## src/rtl/mem_ctrl_pkg.sv

```systemverilog
// Shared types for the unified instruction/data memory controller.
// State encoding, port identifiers and default geometry.
package mem_ctrl_pkg;

  localparam int ADDR_W_DEF     = 6;
  localparam int DATA_W_DEF     = 32;
  localparam int STARVE_MAX_DEF = 4;
  localparam int BE_W           = 4;

  typedef enum logic {
    IDLE   = 1'b0,
    ACCESS = 1'b1
  } state_e;

  localparam logic PORT_IF = 1'b0;
  localparam logic PORT_DM = 1'b1;

endpackage

```

## src/rtl/mem_arb_pri.sv

```systemverilog
// Two-way fixed-priority arbiter (data first) with a starvation override for fetch.
// Purely combinational; grants only while en_i is high.
module mem_arb_pri
  import mem_ctrl_pkg::*;
#(
  parameter int CNT_W      = 3,
  parameter int STARVE_MAX = STARVE_MAX_DEF
) (
  input  logic             en_i,
  input  logic             if_req_i,
  input  logic             dm_req_i,
  input  logic [CNT_W-1:0] starve_cnt_i,
  output logic             winner_o,
  output logic [1:0]       gnt_o
);

  logic starved;

  assign starved = (starve_cnt_i == CNT_W'(STARVE_MAX));

  always_comb begin
    gnt_o    = 2'b00;
    winner_o = PORT_DM;
    if (en_i) begin
      if (if_req_i && (!dm_req_i || starved)) begin
        winner_o       = PORT_IF;
        gnt_o[PORT_IF] = 1'b1;
      end else if (dm_req_i) begin
        gnt_o[PORT_DM] = 1'b1;
      end
    end
  end

endmodule

```

## src/rtl/unified_mem_ctrl.sv

```systemverilog
// Shares one async-read/sync-write word memory between fetch and load/store ports.
// gnt at k, memory cycle at k+1, registered valid/rdata at k+2; one access per two cycles.
module unified_mem_ctrl
  import mem_ctrl_pkg::*;
#(
  parameter int ADDR_W     = ADDR_W_DEF,
  parameter int DATA_W     = DATA_W_DEF,
  parameter int STARVE_MAX = STARVE_MAX_DEF
) (
  input  logic              clk,
  input  logic              rst,
  input  logic              if_req,
  input  logic [ADDR_W-1:0] if_addr,
  output logic              if_gnt,
  output logic              if_valid,
  output logic [DATA_W-1:0] if_rdata,
  input  logic              dm_req,
  input  logic              dm_we,
  input  logic [ADDR_W-1:0] dm_addr,
  input  logic [DATA_W-1:0] dm_wdata,
  input  logic [3:0]        dm_be,
  output logic              dm_gnt,
  output logic              dm_valid,
  output logic [DATA_W-1:0] dm_rdata,
  output logic              mem_en,
  output logic              mem_we,
  output logic [ADDR_W-1:0] mem_addr,
  output logic [DATA_W-1:0] mem_wdata,
  output logic [3:0]        mem_be,
  input  logic [DATA_W-1:0] mem_rdata
);

  localparam int CNT_W = $clog2(STARVE_MAX + 1);

  state_e            state_q, state_d;
  logic [CNT_W-1:0]  starve_q, starve_d;
  logic              port_q, port_d;
  logic              we_q, we_d;
  logic [ADDR_W-1:0] addr_q, addr_d;
  logic [DATA_W-1:0] wdata_q, wdata_d;
  logic [3:0]        be_q, be_d;
  logic              if_valid_q, if_valid_d;
  logic              dm_valid_q, dm_valid_d;
  logic [DATA_W-1:0] if_rdata_q, if_rdata_d;
  logic [DATA_W-1:0] dm_rdata_q, dm_rdata_d;

  logic              winner;
  logic [1:0]        gnt;
  logic              in_access;

  mem_arb_pri #(
    .CNT_W      (CNT_W),
    .STARVE_MAX (STARVE_MAX)
  ) u_arb (
    .en_i         (state_q == IDLE),
    .if_req_i     (if_req),
    .dm_req_i     (dm_req),
    .starve_cnt_i (starve_q),
    .winner_o     (winner),
    .gnt_o        (gnt)
  );

  always_comb begin
    state_d    = state_q;
    starve_d   = starve_q;
    port_d     = port_q;
    we_d       = we_q;
    addr_d     = addr_q;
    wdata_d    = wdata_q;
    be_d       = be_q;
    if_valid_d = 1'b0;
    dm_valid_d = 1'b0;
    if_rdata_d = if_rdata_q;
    dm_rdata_d = dm_rdata_q;
    case (state_q)
      IDLE: begin
        if (|gnt) begin
          state_d = ACCESS;
          port_d  = winner;
          if (winner == PORT_IF) begin
            we_d    = 1'b0;
            addr_d  = if_addr;
            wdata_d = '0;
            be_d    = 4'hF;
          end else begin
            we_d    = dm_we;
            addr_d  = dm_addr;
            wdata_d = dm_wdata;
            be_d    = dm_we ? dm_be : 4'hF;
          end
        end
        // Counts only arbitrations that fetch actually lost to data.
        if (gnt[PORT_IF]) begin
          starve_d = '0;
        end else if (gnt[PORT_DM] && if_req && (starve_q != CNT_W'(STARVE_MAX))) begin
          starve_d = starve_q + CNT_W'(1);
        end
      end
      ACCESS: begin
        state_d = IDLE;
        if (port_q == PORT_IF) begin
          if_valid_d = 1'b1;
          if_rdata_d = mem_rdata;
        end else begin
          dm_valid_d = 1'b1;
          if (!we_q) begin
            dm_rdata_d = mem_rdata;
          end
        end
      end
      default: state_d = IDLE;
    endcase
  end

  always_ff @(posedge clk) begin
    if (rst) begin
      state_q    <= IDLE;
      starve_q   <= '0;
      port_q     <= PORT_IF;
      we_q       <= 1'b0;
      addr_q     <= '0;
      wdata_q    <= '0;
      be_q       <= '0;
      if_valid_q <= 1'b0;
      dm_valid_q <= 1'b0;
      if_rdata_q <= '0;
      dm_rdata_q <= '0;
    end else begin
      state_q    <= state_d;
      starve_q   <= starve_d;
      port_q     <= port_d;
      we_q       <= we_d;
      addr_q     <= addr_d;
      wdata_q    <= wdata_d;
      be_q       <= be_d;
      if_valid_q <= if_valid_d;
      dm_valid_q <= dm_valid_d;
      if_rdata_q <= if_rdata_d;
      dm_rdata_q <= dm_rdata_d;
    end
  end

  assign in_access = (state_q == ACCESS);

  // Enables are gated by rst so a reset edge can never commit a write.
  assign mem_en    = in_access && !rst;
  assign mem_we    = in_access && we_q && !rst;
  assign mem_addr  = in_access ? addr_q  : '0;
  assign mem_wdata = in_access ? wdata_q : '0;
  assign mem_be    = in_access ? be_q    : '0;

  assign if_gnt   = gnt[PORT_IF];
  assign dm_gnt   = gnt[PORT_DM];
  assign if_valid = if_valid_q;
  assign dm_valid = dm_valid_q;
  assign if_rdata = if_rdata_q;
  assign dm_rdata = dm_rdata_q;

endmodule

```

## config.mk

```make
export PLATFORM = asap7
export DESIGN_NAME = unified_mem_ctrl
export DESIGN_NICKNAME = d
export VERILOG_FILES = /design/src/rtl/mem_ctrl_pkg.sv /design/src/rtl/mem_arb_pri.sv /design/src/rtl/unified_mem_ctrl.sv
export SDC_FILE = /design/constraint.sdc
export NUM_CORES = 1
export LEC_CHECK = 0
export BUFFER_PORTS_ARGS = -buffer_cell BUFx4_ASAP7_75t_R
export CAP_MARGIN = 20
export CORE_ASPECT_RATIO = 0.8
export CORE_UTILIZATION = 53
export CORNER = TC
export CTS_BUF_LIST = BUFx4_ASAP7_75t_R BUFx8_ASAP7_75t_R
export DETAILED_ROUTE_END_ITERATION = 8
export GPL_TIMING_DRIVEN = 0
export HOLD_SLACK_MARGIN = 6.0
export PLACE_DENSITY = 0.84
export SYNTH_ARGS = -nofsm -noshare
export SYNTH_HDL_FRONTEND = slang
export SYNTH_HIERARCHICAL = 1
export SYNTH_MINIMUM_KEEP_SIZE = 0
export SYNTH_SLANG_ARGS = --single-unit
```

## constraint.sdc

```tcl
# times in ps, capacitances in fF
create_clock -name clk -period 330 [get_ports clk]
set_input_delay 82.5 -clock clk [delete_from_list [all_inputs] [get_ports clk]]
set_output_delay 82.5 -clock clk [all_outputs]
set_load 2 [all_outputs]
```

After elaboration in Yosys (flattened, before gate mapping)
Cells that the tools add are included.
{"block": "totals", "inputBits": 85, "wordCells": 53, "regBits": 114, "output_inout_bits": 112}
{"block": "op_classes", "n_mux": 20, "n_eq_ne": 2, "n_bitwise": 3, "n_addsub": 1, "reduce_logical": 16}
{"op": "32-bit two-way mux", "n": 2}
{"op": "4-bit two-way mux", "n": 3}
{"op": "6-bit two-way mux", "n": 2}
{"op": "1-bit two-way mux", "n": 9}
{"op": "1-bit logical AND", "n": 6}
{"op": "3-bit two-way mux", "n": 2}
{"op": "2-bit AND reduction", "n": 3}
{"op": "2-bit OR reduction", "n": 2}
{"op": "3-bit by 1-bit adder with 3-bit output (second input constant)", "n": 1}
{"op": "3-bit == test (second input constant)", "n": 1}
{"op": "3-bit inequality test (second input constant)", "n": 1}
{"op": "1-bit inverter", "n": 3}
{"op": "3-bit AND reduction", "n": 1}
{"op": "1-bit logical NOT", "n": 2}
{"op": "2-bit two-way mux", "n": 1}
{"op": "1-bit one-hot mux with 2 select lines", "n": 1}
{"op": "2-bit nonzero test", "n": 1}
{"op": "1-bit logical OR", "n": 1}

Longest topological paths before layout
Gate-level depths: netlist (run 1).
{"block": "logic_depth", "ltp_word": 9, "depth_mapped": 9}

Hierarchy
The synthesis (run 1) kept the hierarchy.
{"module": "unified_mem_ctrl", "area_each_um2": 73.017, "n_inst": 1, "cells_per_inst": 568, "seq_area_each_um2": 33.242}
{"module": "mem_arb_pri", "area_each_um2": 0.583, "n_inst": 1, "cells_per_inst": 7, "seq_area_each_um2": 0.000}

Worst setup path before layout (run 1)
No wires, ideal clock.
{"block": "synth_timing", "path_type": "register -> register", "start": "register starve_q[2]", "end": "register wdata_q[11]", "setup_slack_ps": 34.4, "stages_incl_launch_ff": 10, "setup_time_ps": 17.9, "path_buffers": 2, "arrival_time_ps": 277.7, "required_time_ps": 312.1, "path_cell_list": "DFFHQNx1 -> INVx1 -> INVx1 -> OR3x1 -> OA211x2 -> OA21x2 -> BUFx4f -> BUFx4f -> NOR2x1 -> OA21x2"}
{"block": "synth_via", "elab_chain_cells": 7, "elab_cells_between_ends": 11, "classes_between": "eq/ne: 1; mux: 6; reduce/logical: 4"}
{"item": "start, declared", "line": "unified_mem_ctrl.sv:36", "text": "logic [CNT_W-1:0] starve_q, starve_d;"}
{"item": "start signal, assigned", "line": "unified_mem_ctrl.sv:130", "text": "starve_q <= starve_d;"}
{"item": "3-bit == test", "line": "mem_arb_pri.sv:19", "text": "assign starved = (starve_cnt_i == CNT_W'(STARVE_MAX));"}
{"item": "1-bit logical OR", "line": "mem_arb_pri.sv:25", "text": "if (if_req_i && (!dm_req_i || starved)) begin"}
{"item": "1-bit logical AND", "line": "mem_arb_pri.sv:25"}
{"item": "1-bit two-way mux", "line": "mem_arb_pri.sv:25"}
{"item": "2-bit two-way mux", "line": "mem_arb_pri.sv:24", "text": "if (en_i) begin"}
{"item": "via dm_gnt", "line": "unified_mem_ctrl.sv:22", "text": "output logic dm_gnt,"}
{"item": "2-bit OR reduction", "line": "unified_mem_ctrl.sv:77", "text": "if (|gnt) begin"}
{"item": "2-bit AND reduction (no source line)"}
{"item": "end signal, assigned", "line": "unified_mem_ctrl.sv:134", "text": "wdata_q <= wdata_d;"}
{"item": "end, declared", "line": "unified_mem_ctrl.sv:40", "text": "logic [DATA_W-1:0] wdata_q, wdata_d;"}
The timed path passes the listed nets, and every way through them passes these cells.
A chain may end at the register's enable or synchronous reset.

Worst setup path after layout (run 1)
{"block": "layout_timing", "start": "register starve_q[2]", "end": "output if_gnt"}
{"block": "layout_via", "elab_chain_cells": 5}
{"item": "3-bit == test", "line": "mem_arb_pri.sv:19"}
{"item": "1-bit logical OR", "line": "mem_arb_pri.sv:25"}
{"item": "1-bit logical AND", "line": "mem_arb_pri.sv:25"}
{"item": "1-bit two-way mux", "line": "mem_arb_pri.sv:25"}
{"item": "2-bit two-way mux", "line": "mem_arb_pri.sv:24"}
{"item": "end, declared", "line": "unified_mem_ctrl.sv:14", "text": "output logic if_gnt,"}
No other way between the ends.

==> impl_results.md, run 1 <==
* Status: finished with violations
* Failing checks: negative setup slack
* Area of the multi-input gates at 32.59 um^2
* Data required, critical path at 248 ps
* Reg clk slew, reported paths at 15 ps
* Inst Count DP at 847
* Largest net degree at the start of global routing at 17
* Total die area at 190.3 um^2
* Fraction of layout instances using a drive strength above 1 at 51.34%
* Leak at 114.2 nW
* Num rows at 38
* Slew @ Worst Pin at 56.96 ps
* Synth warn at 33
* Max Cap Viol at 0
* Setup_tns at -10.78 ps
* Worst r2r dst: wdata_q[15]
* Post-synthesis cell count at 575
* Final-layout fill cell count at 679
* Vias/cell at 6.755
* Chip width at 15.18 um
* Syn nets at 660
* Post-DP HPWL at 1.372 mm
* IR drop worst, VDD at 3924 uV
* Htree depth at 4
* TritonRoute pass-1 iters at 4
* Register area share after synthesis at 45.17%
* Cell taking the most area after synthesis: DFFHQNx1
* WL M3 at 837 um
* Reg area at 33.24 um^2
* Startpoint Class: flop
* Initial core utilization at 54.67%
* Critical path fanouts, max at 3
* Hold Crit Endpoint: dm_rdata[17]
* Worst-Skew Late Latency at 76 ps
* N_diodes at 0
* Synth area leaders: DFFHQNx1 45%, OA211x2 12%, NOR2x1 8.9%
* Via count at 6066
* Non-filler instance count after layout at 898
* Final Net Count at 895
* CTS sink count at 114
* FMAX at 3.006 GHz
* Post-DRT Antenna Nets at 0
* First-pass GRT wire length at 2.871 mm
* CTS max path bufs at 2
* Drt drc at 0
* Library cells used by synthesis at 23
* Core area at 134.6 um^2
* Share of the synthesized area in the top cell type at 45.17%
* RSZ-0062 raised after global routing: true
* Vias in the first global route at 5944
* Clock skew at 4.541 ps
* Die height at 12.54 um
* Initial DRC Count at 154
* Layout area overhead at 42.63%
* Hold Path Class: in2reg
* Register-to-Register Setup Slack at 8 ps
* Fin. Hold Viols at 0
* Worst slack, placed at 14.91 ps
* Detail Route M4 WL at 217 um
* Cts bufs inserted at 17
* TritonCTS clock tree: built
* Post-Route WL at 1.868 mm
* Total Power at 1.138 mW
* Final worst slack at -2.705 ps
* PD cells at 10840 mW/mm^2
* Slew HR at 82.20%
* # IOs at 197
* M2 WL at 685 um
* RePlAce Congestion at 0.5846
* Netlist Area Pre-Place at 73.60 um^2
* Congestion Overflow GR at 0
* Crit end category: output pin
* Reg2Reg Depth at 10
* Critical path class: reg2out
* GRT Overall Usage at 11.73%
* # setup viols final at 8
* Clock period minus worst slack at 332.7 ps
* Synthesized flop and latch total at 114
* Final period util at 100.8%
* Final Max Tran Viols at 0
* Number of I/O port buffers at 196
* Crit path arrival time at 250 ps
* Avg Inst Size Synth at 0.1280 um^2
* Hold Crit Start: mem_rdata[17]
* Drt wl/cell at 2.080 um
* Hold depth at 2
* Reg-to-Reg Start: starve_q[2]
* Root buf cell: BUFx4
==> worst max-delay path by stage <==
stage          slack (ps)     endpoint  depth (start not counted)        start
2_1_floorplan          34  wdata_q[11]                          9  starve_q[2]
3_3_place_gp           16  wdata_q[27]                          9  starve_q[2]
3_5_place_dp           15  wdata_q[13]                          9  starve_q[2]
4_1_cts                -3       if_gnt                          6  starve_q[2]
5_1_grt               -15       if_gnt                          6  starve_q[2]
6_report               -3       if_gnt                          6  starve_q[2]
==> Yosys cell counts <==
master	count
AND3x1	33
BUFx6f	1
OR4x1	1
OA211x2	78
OA21x2	34
INVx1	86
AO21x1	35
OR3x1	9
AO221x1	1
INVx2	1
OAI22x1	1
AND2x2	2
AOI211x1	6
AND4x1	2
BUFx3	7
OAI21x1	1
BUFx4f	5
NOR2x1	75
BUFx12f	3
DFFHQNx1	114
AOI21x1	3
BUFx2	33
NAND2x1	44
==> cell families (layout without fill, tap and decap cells) <==
group,count (synthesis),count (layout),share of synthesized area (%)
AOI/OAI and AO/OA,159,159,23.69
buffers and inverters,136,383,11.35
DFF,114,114,45.17
and+or+nand+nor,166,166,19.79
==> per-stage QoR <==
step           instance area, um^2  utilization, %  hold slack, ps
6_report                     105.0           77.97           46.25
5_1_grt                      105.0           77.97           40.27
4_1_cts                      102.3           75.98           44.01
3_5_place_dp                 95.82           71.17           58.98
3_3_place_gp                 95.82           71.17           59.18
2_1_floorplan                73.60               -           57.32
==> layout make-up <==
| class | instances | share of cell area, % |
|---|---|---|
| clock buffers | 26 | 3.986 |
| multi-input cells | 325 | 31.04 |
| inverters | 87 | 3.653 |
| flip-flops and latches | 114 | 31.67 |
| clock inverters | 5 | 0.2917 |
| plain buffers | 48 | 5.056 |
| repair buffers | 217 | 22.19 |
| well taps | 76 | 2.111 |
==> metal layers <==
layer | share of wire (%) | up-vias | GRT usage, %
M3 | 45 | 469 | 21.36
M5 | 6.8 | 0 | 5.963
M2 | 37 | 3085 | 26.34
M1 | - | 2363 | -
M6 | 0 | 0 | 0
M7 | 0 | - | 0
M4 | 12 | 149 | 4.382
==> report_power, final <==
part	switching (mW)	total, mW	internal (mW)
Combinational	0.117	0.263	0.146
Sequential	0.0203	0.480	0.459
Clock	0.152	0.396	0.243
Total	0.289	1.14	0.849
==> registers in the layout (all words and copies together) (netlist names) <==
register / cells
port_q: 1
we_q: 1
addr_q: 6
be_q: 4
dm_rdata: 32
if_rdata: 32
starve_q: 3
wdata_q: 32
dm_valid: 1
if_valid: 1
in_access: 1
==> placed cells by master, fill, tap and decap left out, drive strengths merged <==
cell type | synthesis | layout
AOI21 | 3 | 3
INV | 87 | 92
OAI22 | 1 | 1
OA211 | 78 | 78
DFFHQN | 114 | 114
AND4 | 2 | 2
OR3 | 9 | 9
BUF | 49 | 291
AND3 | 33 | 33
AOI211 | 6 | 6
AO221 | 1 | 1
AO21 | 35 | 35
NAND2 | 44 | 44
OAI21 | 1 | 1
NOR2 | 75 | 75
AND2 | 2 | 2
OR4 | 1 | 1
OA21 | 34 | 34
==> what timing repair did <==
item                       CTS  global route
setup endpoints to repair   46            72
hold endpoints to repair     0             0
pin swaps                    3             1
setup buffers                9             7
hold buffers                 0             0
cloned                       1             4
resized for setup           27            62
==> critical path: stages (launching register included) <==
cell and delay (ps):
DFFHQNx1 54, INVx1 16, INVx1 10, OR3x1 33
BUFx3 22, AOI21x1 15, BUFx4f 22
(Power assumes the default switching activity.)
==> inputs of run 2 (changes only) <==
--- a/config.mk
+++ b/config.mk
@@ -8,13 +8,13 @@
 export BUFFER_PORTS_ARGS = -buffer_cell BUFx4_ASAP7_75t_R
 export CAP_MARGIN = 20
 export CORE_ASPECT_RATIO = 0.8
-export CORE_UTILIZATION = 53
+export CORE_UTILIZATION = 52
 export CORNER = TC
-export CTS_BUF_LIST = BUFx4_ASAP7_75t_R BUFx8_ASAP7_75t_R
+export CTS_BUF_LIST = BUFx16f_ASAP7_75t_R
 export DETAILED_ROUTE_END_ITERATION = 8
 export GPL_TIMING_DRIVEN = 0
 export HOLD_SLACK_MARGIN = 6.0
-export PLACE_DENSITY = 0.84
+export PLACE_DENSITY = 0.82
 export SYNTH_ARGS = -nofsm -noshare
 export SYNTH_HDL_FRONTEND = slang
 export SYNTH_HIERARCHICAL = 1
==> run 2 against run 1 <==
Against the previous run: the flow now finishes without violations; register-to-register slack got worse by 3 ps; worst hold slack better by 14 ps; core utilization is 3.2 points lower; first-iteration DRC count grew 5.2%; critical path type unchanged; highest routed layer unchanged.
==> impl_results.md, run 2 (synthesized netlist as in run 1, its figures left out) <==
* Via count at 6097 (was 6066)
* Post-Route WL at 1.888 mm (was 1.868 mm)
* GR Layer Usage M4 at 7.000% (was 4.382%)
* Switching share of total power at 25.43% (was 25.41%)
* Root buf cell: BUFx16f (was BUFx4)
* Total die area at 193.4 um^2 (was 190.3 um^2)
* Fraction of layout instances using a drive strength above 1 at 49.07% (was 51.34%)
* Vias in the first global route at 5983 (was 5944)
* Critical path class: reg2out (unchanged)
* Congestion Overflow GR at 0 (unchanged)
* N_diodes at 0 (unchanged)
* GRT Overall Usage at 12.00% (was 11.73%)
* Final period util at 98.77% (was 100.8%)
* Leak at 112.0 nW (was 114.2 nW)
* Die height at 12.64 um (was 12.54 um)
* Inst Count DP at 849 (was 847)
* Initial DRC Count at 162 (was 154)
* Max Cap Viol at 0 (unchanged)
* PD cells at 12660 mW/mm^2 (was 10840 mW/mm^2)
* Cts bufs inserted at 17 (unchanged)
* Critical path fanouts, max at 3 (unchanged)
* Reg area at 33.24 um^2 (unchanged)
* Hold depth at 1 (was 2)
* Reg clk slew, reported paths at 11 ps (was 15 ps)
* RePlAce Congestion at 0.5797 (was 0.5846)
* Largest net degree at the start of global routing at 17 (unchanged)
* Final Max Tran Viols at 0 (unchanged)
* Crit path arrival time at 243 ps (was 250 ps)
* RSZ-0062 raised after global routing: true (unchanged)
* CTS sink count at 114 (unchanged)
* Num rows at 39 (was 38)
* Clock skew at 6.205 ps (was 4.541 ps)
* Layout area overhead at 41.44% (was 42.63%)
* Clock power share at 44.4% (was 34.8%)
* P_sw at 0.3352 mW (was 0.2891 mW)
* Core area at 139.3 um^2 (was 134.6 um^2)
* Drt drc at 0 (unchanged)
* Area after DPL at 95.88 um^2 (was 95.82 um^2)
* TritonRoute pass-1 iters at 3 (was 4)
* Clock period minus worst slack at 325.9 ps (was 332.7 ps)
* TritonCTS clock tree: built (unchanged)
* GR Layer Usage M2 at 26.13% (was 26.34%)
* Most frequent cells in the layout: 194 x BUFx4, 114 x DFFHQNx1, 87 x INVx1 (was 171 x BUFx4, 114 x DFFHQNx1, 85 x INVx1)
* Commonest non-fill, non-tap cell in the layout: BUFx4 (unchanged)
* Number of I/O port buffers at 196 (unchanged)
* Hold Path Class: reg2reg (was in2reg)
* Initial core utilization at 52.83% (was 54.67%)
* Crit end category: output pin (unchanged)
* Gate power share at 19.1% (was 23.1%)
* FMAX at 3.068 GHz (was 3.006 GHz)
* Startpoint Class: flop (unchanged)
* CTS max path bufs at 2 (unchanged)
* Chip width at 15.30 um (was 15.18 um)
* Status: finished, final reports clean (was finished with violations)
* GRT busiest layer: M2 (unchanged)
* Non-filler instance count after layout at 887 (was 898)
* Fin. Hold Viols at 0 (unchanged)
* Data required, critical path at 248 ps (about the same)
* # setup viols final at 0 (was 8)
* Post-DP HPWL at 1.404 mm (was 1.372 mm)
* Vias/cell at 6.874 (was 6.755)
* Area of the multi-input gates at 32.00 um^2 (was 32.59 um^2)
* Post-DRT Antenna Nets at 0 (unchanged)
* Share of power burned in registers at 36.5% (was 42.1%)
* Slew HR at 82.56% (was 82.20%)
* M3 usage at 21.61% (was 21.36%)
* # IOs at 197 (unchanged)
* Worst hold slack at 59.76 ps (was 46.25 ps)
* Drt wl/cell at 2.129 um (was 2.080 um)
* Hold_buf cts at 0 (unchanged)
* Slew @ Worst Pin at 55.81 ps (was 56.96 ps)
* Htree depth at 4 (unchanged)
* Final-layout fill cell count at 645 (was 679)
* Reg2Reg Depth at 10 (unchanged)
* IR drop worst, VDD at 5324 uV (was 3924 uV)
* Pint at 0.9830 mW (was 0.8487 mW)
* Worst-Skew Late Latency at 58 ps (was 76 ps)
* Fin area at 104.1 um^2 (was 105.0 um^2)
* Final Net Count at 881 (was 895)
* First-pass GRT wire length at 2.946 mm (was 2.871 mm)
## run 2: repair_timing
item,in CTS,in global routing
setup buffers,4,1
pin swaps,3,3
resized for setup,16,17
endpoints found under the setup margin,43,72
gates cloned,0,1
## run 2: layout make-up
type | instances | share of cell area, %
repair buffers | 202 | 19.83
clock buffers | 18 | 5.546
inverters | 87 | 3.669
flip-flops and latches | 114 | 31.93
multi-input cells | 325 | 30.74
plain buffers | 49 | 5.252
clock inverters | 14 | 0.8403
well taps | 78 | 2.185
## run 2: routing by layer
metal	part of all wire [%]	wire length, um
M2	37	694
M3	44	838
M5	5.9	111
M6	0	0
M7	0	0
M4	13	244
## run 2: worst paths after layout
check / start / endpoint / slack, ps
worst max-delay path: starve_q[2] / dm_gnt / 4
worst min-delay path: addr_q[3] / addr_q[3] / 60
worst max register to register: starve_q[2] / wdata_q[2] / 5
worst min register to register: addr_q[3] / addr_q[3] / 60
## run 2: worst max-delay path: stages, from the launching register on
cell,delay (ps)
DFFHQNx1,57
INVx1,18
INVx1,12
OR3x1,37
OA211x2,41
BUFx6f,21
## run 2: metrics by stage
step | worst slack [ps] | TNS (ps) | util, % | total power, mW
floorplan | 34.37 | 0 | - | 0.6433
global placement | 18.85 | 0 | 68.82 | 0.7263
detailed placement | 13.97 | 0 | 68.82 | 0.7296
CTS | 2.035 | 0 | 74.12 | 1.312
global route | -3.097 | -54.45 | 74.73 | 1.347
finish | 4.066 | 0 | 74.73 | 1.318
## run 2: power groups by stage
stage,logic (mW),clock network (mW),registers [mW]
3_3_place_gp,0.236,0,0.490
3_5_place_dp,0.239,0,0.490
2_1_floorplan,0.155,0,0.489
6_report,0.252,0.585,0.481
4_1_cts,0.245,0.586,0.481
5_1_grt,0.263,0.602,0.483
==> inputs of run 3 (changes only) <==
==> constraint.sdc (replaced) <==
# times in ps, capacitances in fF
create_clock -name clk -period 370 [get_ports clk]
set_input_delay 92.5 -clock clk [delete_from_list [all_inputs] [get_ports clk]]
set_output_delay 92.5 -clock clk [all_outputs]
set_load 2 [all_outputs]
==> run 3 against run 2 <==
Against the previous run: worst hold slack lost 0.056 ps; total power shrank 12%; register-to-register slack improved by 45 ps; cell count is 0.79% lower; clock-buffer cell count is the same; die area is the same; clock power fell by 11%; via count decreased by 0.62%; global-route usage down 0.13 points; critical endpoint unchanged.
==> impl_results.md, run 3 (synthesized netlist as in run 1, its figures left out) <==
* Clock skew at 6.180 ps (was 6.205 ps)
* Num rows at 39 (unchanged)
* Setup Buffers After CTS at 0 (was 4)
* P_sw at 0.2962 mW (was 0.3352 mW)
* Status: finished, final reports clean (unchanged)
* Most frequent cells in the layout: 196 x BUFx4, 114 x DFFHQNx1, 87 x INVx1 (was 194 x BUFx4, 114 x DFFHQNx1, 87 x INVx1)
* Post-Route WL at 1.853 mm (was 1.888 mm)
* Area after DPL at 95.88 um^2 (unchanged)
* Reg-to-Reg Start: starve_q[2] (unchanged)
* Fraction of layout instances using a drive strength above 1 at 48.63% (was 49.07%)
* M2 WL at 690 um (was 694 um)
* Fin area at 102.6 um^2 (was 104.1 um^2)
* RePlAce Congestion at 0.5797 (unchanged)
* WL M3 at 813 um (was 838 um)
* Chip width at 15.30 um (unchanged)
* Fin. Hold Viols at 0 (unchanged)
* Final period util at 96.38%
* Final Max Tran Viols at 0 (unchanged)
* Clock period minus worst slack at 356.6 ps
* Startpoint Class: flop (unchanged)
* Final Core Density at 73.67% (was 74.73%)
* Root buf cell: BUFx16f (unchanged)
* Hold Path Class: reg2reg (unchanged)
* Share of power burned in registers at 36.8% (was 36.5%)
* CTS sink count at 114 (unchanged)
* Slew @ Worst Pin at 61.37 ps (was 55.81 ps)
* PD cells at 11360 mW/mm^2 (was 12660 mW/mm^2)
* Critical path fanouts, max at 7 (was 3)
* Hold Crit Start: addr_q[3] (unchanged)
* Leak at 109.0 nW (was 112.0 nW)
* CTS max path bufs at 2 (unchanged)
* Hold_buf cts at 0 (unchanged)
* First-pass GRT wire length at 2.917 mm (was 2.946 mm)
* Post-DP HPWL at 1.404 mm (unchanged)
* Final Net Count at 874 (was 881)
* Gate power share at 18.4% (was 19.1%)
* GRT Overall Usage at 11.87% (was 12.00%)
* Slew HR at 80.82% (was 82.56%)
* Final worst slack at 13.40 ps (was 4.066 ps)
* Number of I/O port buffers at 196 (unchanged)
* Worst-Skew Late Latency at 58 ps (about the same)
* Total die area at 193.4 um^2 (unchanged)
* Total Power at 1.166 mW (was 1.318 mW)
* Switching share of total power at 25.42% (was 25.43%)
* Critical path class: reg2out (unchanged)
* FMAX at 2.804 GHz
* Layout area overhead at 39.44% (was 41.44%)
* Crit. Startpoint: starve_q[2] (unchanged)
* Htree depth at 4 (unchanged)
* TritonRoute pass-1 iters at 4 (was 3)
* Initial core utilization at 52.83% (unchanged)
* TritonCTS clock tree: built (unchanged)
* Drt wl/cell at 2.106 um (was 2.129 um)
* IR drop worst, VDD at 4745 uV (was 5324 uV)
* Reg clk slew, reported paths at 10 ps (was 11 ps)
* Worst slack, placed at 48.45 ps (was 13.97 ps)
* N_diodes at 0 (unchanged)
* Vias in the first global route at 5962 (was 5983)
* Max Cap Viol at 0 (unchanged)
* Pint at 0.8692 mW (was 0.9830 mW)
* RSZ-0062 raised after global routing: false (was true)
* Commonest non-fill, non-tap cell in the layout: BUFx4 (unchanged)
* Data required, critical path at 278 ps (was 248 ps)
* Post-DRT Antenna Nets at 0 (unchanged)
* Via count at 6059 (was 6097)
* Setup_tns at 0 ps (unchanged)
* Vias/cell at 6.885 (was 6.874)
* # setup viols final at 0 (unchanged)
* Core area at 139.3 um^2 (unchanged)
* Largest net degree at the start of global routing at 17 (unchanged)
* # IOs at 197 (unchanged)
* Die height at 12.64 um (unchanged)
* Clock power share at 44.7% (was 44.4%)
* Detail Route M4 WL at 236 um (was 244 um)
* Crit end category: output pin (unchanged)
* Drt drc at 0 (unchanged)
* Initial DRC Count at 168 (was 162)
* Congestion Overflow GR at 0 (unchanged)
* Cts bufs inserted at 17 (unchanged)
* Crit path arrival time at 264 ps (was 243 ps)
-- run 3: changes by cell type in the layout (fill, tap and decap cells not counted) --
cell	change
BUFx4	+2
BUFx3	-7
BUFx12f	-3
BUFx4f	+7
BUFx6f	-9
BUFx2	+3
-- run 3: final cells by class --
| cell class | instances | area (um^2) |
|---|---|---|
| Tap cell | 78 | 2.274 |
| Fill cell | 658 | 36.68 |
| Sequential cell | 114 | 33.24 |
| Inverter | 87 | 3.820 |
| Clock buffer | 18 | 5.774 |
| Timing Repair Buffer | 196 | 20.00 |
| Buffer | 48 | 4.636 |
| Clock inverter | 14 | 0.8748 |
| Multi-Input combinational cell | 325 | 32.00 |
-- run 3: final timing paths --
kind	cells past startpoint	end	slack, ps
max reg2reg	9	wdata_q[30]	49
max	5	dm_gnt	13
min reg2reg	1	addr_q[3]	60
min	1	addr_q[3]	60
-- run 3: critical path: stages (launching register included) --
cell,delay (ps)
DFFHQNx1,56
INVx1,19
INVx1,13
OR3x1,38
OA211x2,47
BUFx4,35
-- run 3: power groups by stage --
stage	clock, mW	sequential [mW]	combinational (mW)
after floorplan	0	0.436	0.138
after global placement	0	0.437	0.211
after detailed placement	0	0.437	0.213
after CTS	0.522	0.430	0.215
after global routing	0.537	0.431	0.224
final	0.521	0.429	0.215
-- run 3: timing repair --
| item | 4_1_cts | 5_1_grt |
|---|---|---|
| gates resized for setup | 4 | 4 |
| endpoints found under the setup margin | 40 | 40 |
| endpoints found under the hold margin | 0 | 0 |
-- run 3: stage by stage --
step,hold WS [ps],instances
after floorplan,57.32,575
after global placement,59.16,849
after detailed placement,58.81,849
after CTS,59.74,881
after global routing,62.94,880
final,59.71,880
-- run 3: layer usage --
| layer | GRT usage [%] | vias up | part of all wire (%) |
|---|---|---|---|
| M1 | - | 2322 | - |
| M4 | 6.855 | 142 | 13 |
| M6 | 0 | 0 | 0 |
| M2 | 25.93 | 3152 | 37 |
| M7 | 0 | - | 0 |
| M5 | 5.095 | 0 | 6.0 |
| M3 | 21.21 | 443 | 44 |
